### src/rtl/pc_pkg.sv
`default_nettype none
// ============================================================================
// Module      : pc_pkg
// Description : Shared constants and types for the program counter block:
//               data width, default reset vector and step, and the
//               next-PC select encoding.
// Revision    : 1.0 - initial release
// ============================================================================
package pc_pkg;

    localparam int unsigned XLEN = 32;

    localparam logic [XLEN-1:0] RESET_VECTOR_DEFAULT = 32'h0000_0000;
    localparam int unsigned     PC_STEP_DEFAULT      = 4;

    // Source of the next program counter value.
    typedef enum logic [1:0] {
        SEL_JUMP   = 2'd0,
        SEL_BRANCH = 2'd1,
        SEL_HOLD   = 2'd2,
        SEL_INC    = 2'd3
    } pc_sel_e;

endpackage : pc_pkg
`default_nettype wire

### src/rtl/pc_next_calc.sv
`default_nettype none
// ============================================================================
// Module      : pc_next_calc
// Description : Purely combinational next-PC logic. Chooses the next-PC
//               source by priority (jump, branch, stall, advance), forms
//               the word-aligned next PC and flags a misaligned redirect.
// Config      : PC_BRANCH_EN - when defined, adds the PC-relative branch
//               inputs and the branch adder.
// Ports       : pc_i            current program counter
//               stall_i         hold the PC unless redirected
//               jump_valid_i    absolute redirect request
//               jump_target_i   absolute redirect address
//               branch_taken_i  relative redirect request  (PC_BRANCH_EN)
//               branch_offset_i signed relative offset     (PC_BRANCH_EN)
//               next_pc_o       value to load on the next clock edge
//               misalign_o      redirect target had nonzero bits [1:0]
// Revision    : 1.0 - initial release
// ============================================================================
module pc_next_calc
    import pc_pkg::*;
#(
    parameter int unsigned PC_STEP = PC_STEP_DEFAULT
) (
    input  logic [XLEN-1:0] pc_i,
    input  logic            stall_i,
    input  logic            jump_valid_i,
    input  logic [XLEN-1:0] jump_target_i,
`ifdef PC_BRANCH_EN
    input  logic            branch_taken_i,
    input  logic [XLEN-1:0] branch_offset_i,
`endif
    output logic [XLEN-1:0] next_pc_o,
    output logic            misalign_o
);

    pc_sel_e w_sel;

`ifdef PC_BRANCH_EN
    // Unmasked branch target; low bits are needed for the misalign flag.
    logic [XLEN-1:0] w_branch_tgt;
    assign w_branch_tgt = pc_i + branch_offset_i;
`endif

    always_comb begin
        w_sel = SEL_INC;
        if (jump_valid_i) begin
            w_sel = SEL_JUMP;
`ifdef PC_BRANCH_EN
        end else if (branch_taken_i) begin
            w_sel = SEL_BRANCH;
`endif
        end else if (stall_i) begin
            w_sel = SEL_HOLD;
        end
    end

    always_comb begin
        next_pc_o  = pc_i + XLEN'(PC_STEP);
        misalign_o = 1'b0;
        case (w_sel)
            SEL_JUMP: begin
                next_pc_o  = {jump_target_i[XLEN-1:2], 2'b00};
                misalign_o = |jump_target_i[1:0];
            end
`ifdef PC_BRANCH_EN
            SEL_BRANCH: begin
                next_pc_o  = {w_branch_tgt[XLEN-1:2], 2'b00};
                misalign_o = |w_branch_tgt[1:0];
            end
`endif
            SEL_HOLD: begin
                next_pc_o = pc_i;
            end
            default: begin
                next_pc_o = pc_i + XLEN'(PC_STEP);
            end
        endcase
    end

endmodule : pc_next_calc
`default_nettype wire

### src/rtl/pc.sv
`default_nettype none
// ============================================================================
// Module      : pc
// Description : Program counter register. Holds the registered PC and the
//               one-cycle misalign flag; next-state logic lives in
//               pc_next_calc.
// Config      : PC_BRANCH_EN - when defined, exposes branch_taken and
//               branch_offset and enables the PC-relative branch path.
// Ports       : clk           rising-edge clock
//               reset         asynchronous active-low reset
//               stall         hold PC unless a redirect is requested
//               jump_valid    absolute redirect request
//               jump_target   absolute redirect byte address
//               branch_taken  relative redirect request  (PC_BRANCH_EN)
//               branch_offset signed byte offset         (PC_BRANCH_EN)
//               output_PC     registered program counter
//               misalign      registered misaligned-redirect flag
// Revision    : 1.0 - initial release
// ============================================================================
module pc
    import pc_pkg::*;
#(
    parameter logic [XLEN-1:0] RESET_VECTOR = RESET_VECTOR_DEFAULT,
    parameter int unsigned     PC_STEP      = PC_STEP_DEFAULT
) (
    input  logic            clk,
    input  logic            reset,
    input  logic            stall,
    input  logic            jump_valid,
    input  logic [XLEN-1:0] jump_target,
`ifdef PC_BRANCH_EN
    input  logic            branch_taken,
    input  logic [XLEN-1:0] branch_offset,
`endif
    output logic [XLEN-1:0] output_PC,
    output logic            misalign
);

    logic [XLEN-1:0] pc_q;
    logic [XLEN-1:0] pc_d;
    logic            misalign_q;
    logic            misalign_d;

    pc_next_calc #(
        .PC_STEP         (PC_STEP)
    ) u_next_calc (
        .pc_i            (pc_q),
        .stall_i         (stall),
        .jump_valid_i    (jump_valid),
        .jump_target_i   (jump_target),
`ifdef PC_BRANCH_EN
        .branch_taken_i  (branch_taken),
        .branch_offset_i (branch_offset),
`endif
        .next_pc_o       (pc_d),
        .misalign_o      (misalign_d)
    );

    always_ff @(posedge clk or negedge reset) begin
        if (!reset) begin
            pc_q       <= RESET_VECTOR;
            misalign_q <= 1'b0;
        end else begin
            pc_q       <= pc_d;
            misalign_q <= misalign_d;
        end
    end

    assign output_PC = pc_q;
    assign misalign  = misalign_q;

endmodule : pc
`default_nettype wire

### config.mk
export PLATFORM = asap7
export DESIGN_NAME = pc
export DESIGN_NICKNAME = d
export VERILOG_FILES = /design/src/rtl/pc_pkg.sv /design/src/rtl/pc_next_calc.sv /design/src/rtl/pc.sv
export SDC_FILE = /design/constraint.sdc
export NUM_CORES = 1
export LEC_CHECK = 0
export CORE_MARGIN = 1
export CORE_UTILIZATION = 30
export CORNER = WC
export DETAILED_ROUTE_END_ITERATION = 12
export DONT_BUFFER_PORTS = 1
export GPL_TIMING_DRIVEN = 0
export HOLD_SLACK_MARGIN = 3.0
export SLEW_MARGIN = 20
export SYNTH_ARGS = -nofsm -noshare
export SYNTH_HDL_FRONTEND = slang
export SYNTH_SLANG_ARGS = --single-unit
### constraint.sdc
# times in ps, capacitances in fF
create_clock -name clk -period 890 [get_ports clk]
set_input_delay 133.5 -clock clk [delete_from_list [all_inputs] [get_ports clk]]
set_output_delay 133.5 -clock clk [all_outputs]
set_load 0.5 [all_outputs]
==> flow_summary.json <==
{
  "vias": 2385,
  "status": "completed",
  "nNetsFinal": 306,
  "cts_resized": 0,
  "path_class": "reg2reg",
  "synth_most_common_cell": "INVx1",
  "routabilityCongestion": 0.542,
  "synth_fa_ha_area_share_pct": 0,
  "hold_path.class": "in2async",
  "num_io_pins": 69,
  "highest_layer": "M5",
  "rsz0062_at_grt": "false",
  "fin_tns_setup_ps": 0,
  "grt_overflow": 0,
  "globalRouteTotalUtil_pct": 6.36,
  "antenna_cells": 0,
  "wl_m4_um": 72,
  "dieHeight_um": 12.2,
  "postCtsSetupBuffers": 0,
  "die_area_um2": 148,
  "core_area_um2": 101,
  "cp.required_ps": 967,
  "cts_buffer_depth": 2,
  "ys_types": 29,
  "m2_length_um": 311,
  "wl_um": 770,
  "die_width_um": 12.2,
  "async_flop_share_pct": 100,
  "first_global_vias": 2233,
  "final_core_util_pct": 34.9,
  "synth_top_cell_by_area": "DFFASRHQNx1",
  "synth_ff_type": "DFFASRHQNx1",
  "syn_area_um2": 31.0,
  "p_clk_share_pct": 29.7,
  "first_pass_iters": 3,
  "dr_wl_m3_um": 340,
  "yosys-top-cells-count": "INVx1, DFFASRHQNx1, AO21x1, OR4x1, OAI21x1",
  "htree_num_levels": 2,
  "synth_compound_area_share_pct": 24.5,
  "drtAntennaViolNets": 0,
  "clk_latency_ps": 76,
  "synthSimpleGateAreaFrac_pct": 24.1,
  "final-setup-viol-count": 0,
  "synthCells": 232,
  "yosysSeqAreaShare_pct": 38.0,
  "worstMarginPinSlew_ps": 102,
  "hold_viol_final": 0,
  "cap_violations": 0,
  "cellLeakagePower_uw": 0.282,
  "drive_above_1_share_pct": 30.6,
  "first_iter_violations": 77,
  "fill_cells": 552,
  "synth_xor_area_share_pct": 3.11,
  "comb_power_share_pct": 22.1,
  "max_freq_mhz": 2080,
  "clockRootBuffer": "BUFx2",
  "cts_hold_buf": 0,
  "crit_arrival_ps": 557,
  "finalCritPeriodShare_pct": 54.0,
  "p_total_uw": 70.8,
  "row_count": 37,
  "cts-buffers-inserted": 5,
  "wl_per_cell_um": 2.23,
  "crit-reg2reg-launch": "output_PC[15]",
  "dp_cells": 337,
  "vdd_drop_max_mv": 0.460,
  "ys_top_cells_by_area": "DFFASRHQNx1, OAI21x1, OR4x1",
  "buffer_ports.inserted": 0,
  "final_cells": 345,
  "drc_errors": 0,
  "ys_ff_latch": 31,
  "netSwitchingFraction_pct": 32.7,
  "ff2ff_path_depth": 5,
  "grt_pass1_wl_mm": 1.18,
  "internal_power_uw": 47.4,
  "cts_tree": "done",
  "min_period_ps": 481,
  "area_delta_synth_final_pct": 13.7,
  "crit_path_start_kind": "register",
  "syn_avg_cell_area_um2": 0.133,
  "whs_ps": 16.2,
  "hpwlAfterDp_um": 602,
  "seqPwrFrac_pct": 48.1,
  "fin_skew_ps": 6.79,
  "clk_pin_slew_worst_paths_ps": 47,
  "crit_path_end_kind": "register",
  "grt_max_degree": 32,
  "vias_per_cell": 6.91,
  "synth_comb_area_leader": "compound AO/OA/AOI/OAI gates",
  "start_util_pct": 30.7,
  "critPathMaxFanout": 7,
  "worst_r2r_endpoint": "output_PC[30]",
  "slew_headroom_pct": 68.0,
  "switchingPower_uw": 23.2,
  "synth.top_cell.area_share_pct": 38.0,
  "reg2reg_slack_ps": 409,
  "p_per_area_nw_per_um2": 2010,
  "report.final.slew_viol_count": 0,
  "synth_warnings": 1,
  "cts_sinks": 31
}
[registers in the layout (all words and copies together) (netlist names)]
name and count:
misalign 1, output_PC 30
[stage by stage]
| step | setup slack (ps) | cell area (µm²) |
|---|---|---|
| 5_1_grt | 401 | 35.2 |
| 2_1_floorplan | 442 | 32.3 |
| 3_3_place_gp | 419 | 34.5 |
| 4_1_cts | 414 | 35.2 |
| 6_report | 409 | 35.2 |
| 3_5_place_dp | 417 | 34.5 |
[logic make-up (layout without fill, tap and decap cells)]
| kind of cell | count (synthesis) | count (layout) |
|---|---|---|
| buf+inv | 53 | 61 |
| flops | 31 | 31 |
| other cells | 2 | 33 |
| compound gates | 64 | 64 |
| xor+xnor | 6 | 6 |
| simple gates | 76 | 76 |
[cells in the final DEF (no fill, tap or decap)]
master and instances:
AND2x2 12, AND3x1 4, AO21x1 17, AO22x1 9, AO31x2 3, AOI211x1 1
AOI21x1 1, AOI221x1 2, BUFx10 1, BUFx2 19, BUFx3 3, BUFx6f 3
DFFASRHQNx1 31, INVx1 35, NAND2x1 3, NOR2x1 2, NOR3x1 1, OA211x2 6
OA21x2 9, OA22x2 1, OAI21x1 15, OR2x2 8, OR3x1 12, OR4x1 17
OR4x2 12, OR5x1 5, TIEHIx1 31, TIELOx1 2, XNOR2x2 5, XOR2x2 1
[per-layer routing]
layer	up-vias	global-route usage [%]
M4	43	2.71
M7	-	0
M1	861	-
M3	141	11.6
M6	0	0
M5	0	2.56
M2	1340	14.6
[power by group through the flow]
stage	Combinational, µW	Sequential, µW	Clock (µW)
after global routing	16.7	34.5	22.3
after CTS	15.8	34.1	21.4
after floorplan	14.1	33.8	0
after detailed placement	15.8	34.8	0
after global placement	15.6	34.7	0
final	15.7	34.1	21.1
[critical path, stage by stage, from the launching register on]
cell         delay, ps
DFFASRHQNx1        138
OR4x2              100
OR4x1               83
OR5x1               74
OA211x2             57
BUFx6f              27
[how the worst max path moves through the flow]
stage	from	end	slack [ps]	cells after the start
after global routing	output_PC[15]	output_PC[30]	401	5
after global placement	output_PC[15]	output_PC[30]	419	5
after floorplan	output_PC[15]	output_PC[30]	442	5
final	output_PC[15]	output_PC[30]	409	5
after detailed placement	output_PC[15]	output_PC[30]	417	5
after CTS	output_PC[15]	output_PC[30]	414	5
[cell type report]
| class | count | area (µm²) | share of cell area, % |
|---|---|---|---|
| buffer | 18 | 1.57 | 4.48 |
| sequential | 31 | 11.8 | 33.4 |
| multi-input combinational | 146 | 16.0 | 45.5 |
| inverter | 35 | 1.53 | 4.35 |
| tap | 74 | 2.16 | 6.13 |
| tie | 33 | 1.44 | 4.10 |
| clock buffer | 8 | 0.714 | 2.03 |
Note: power is estimated with default switching activity, not from simulation.
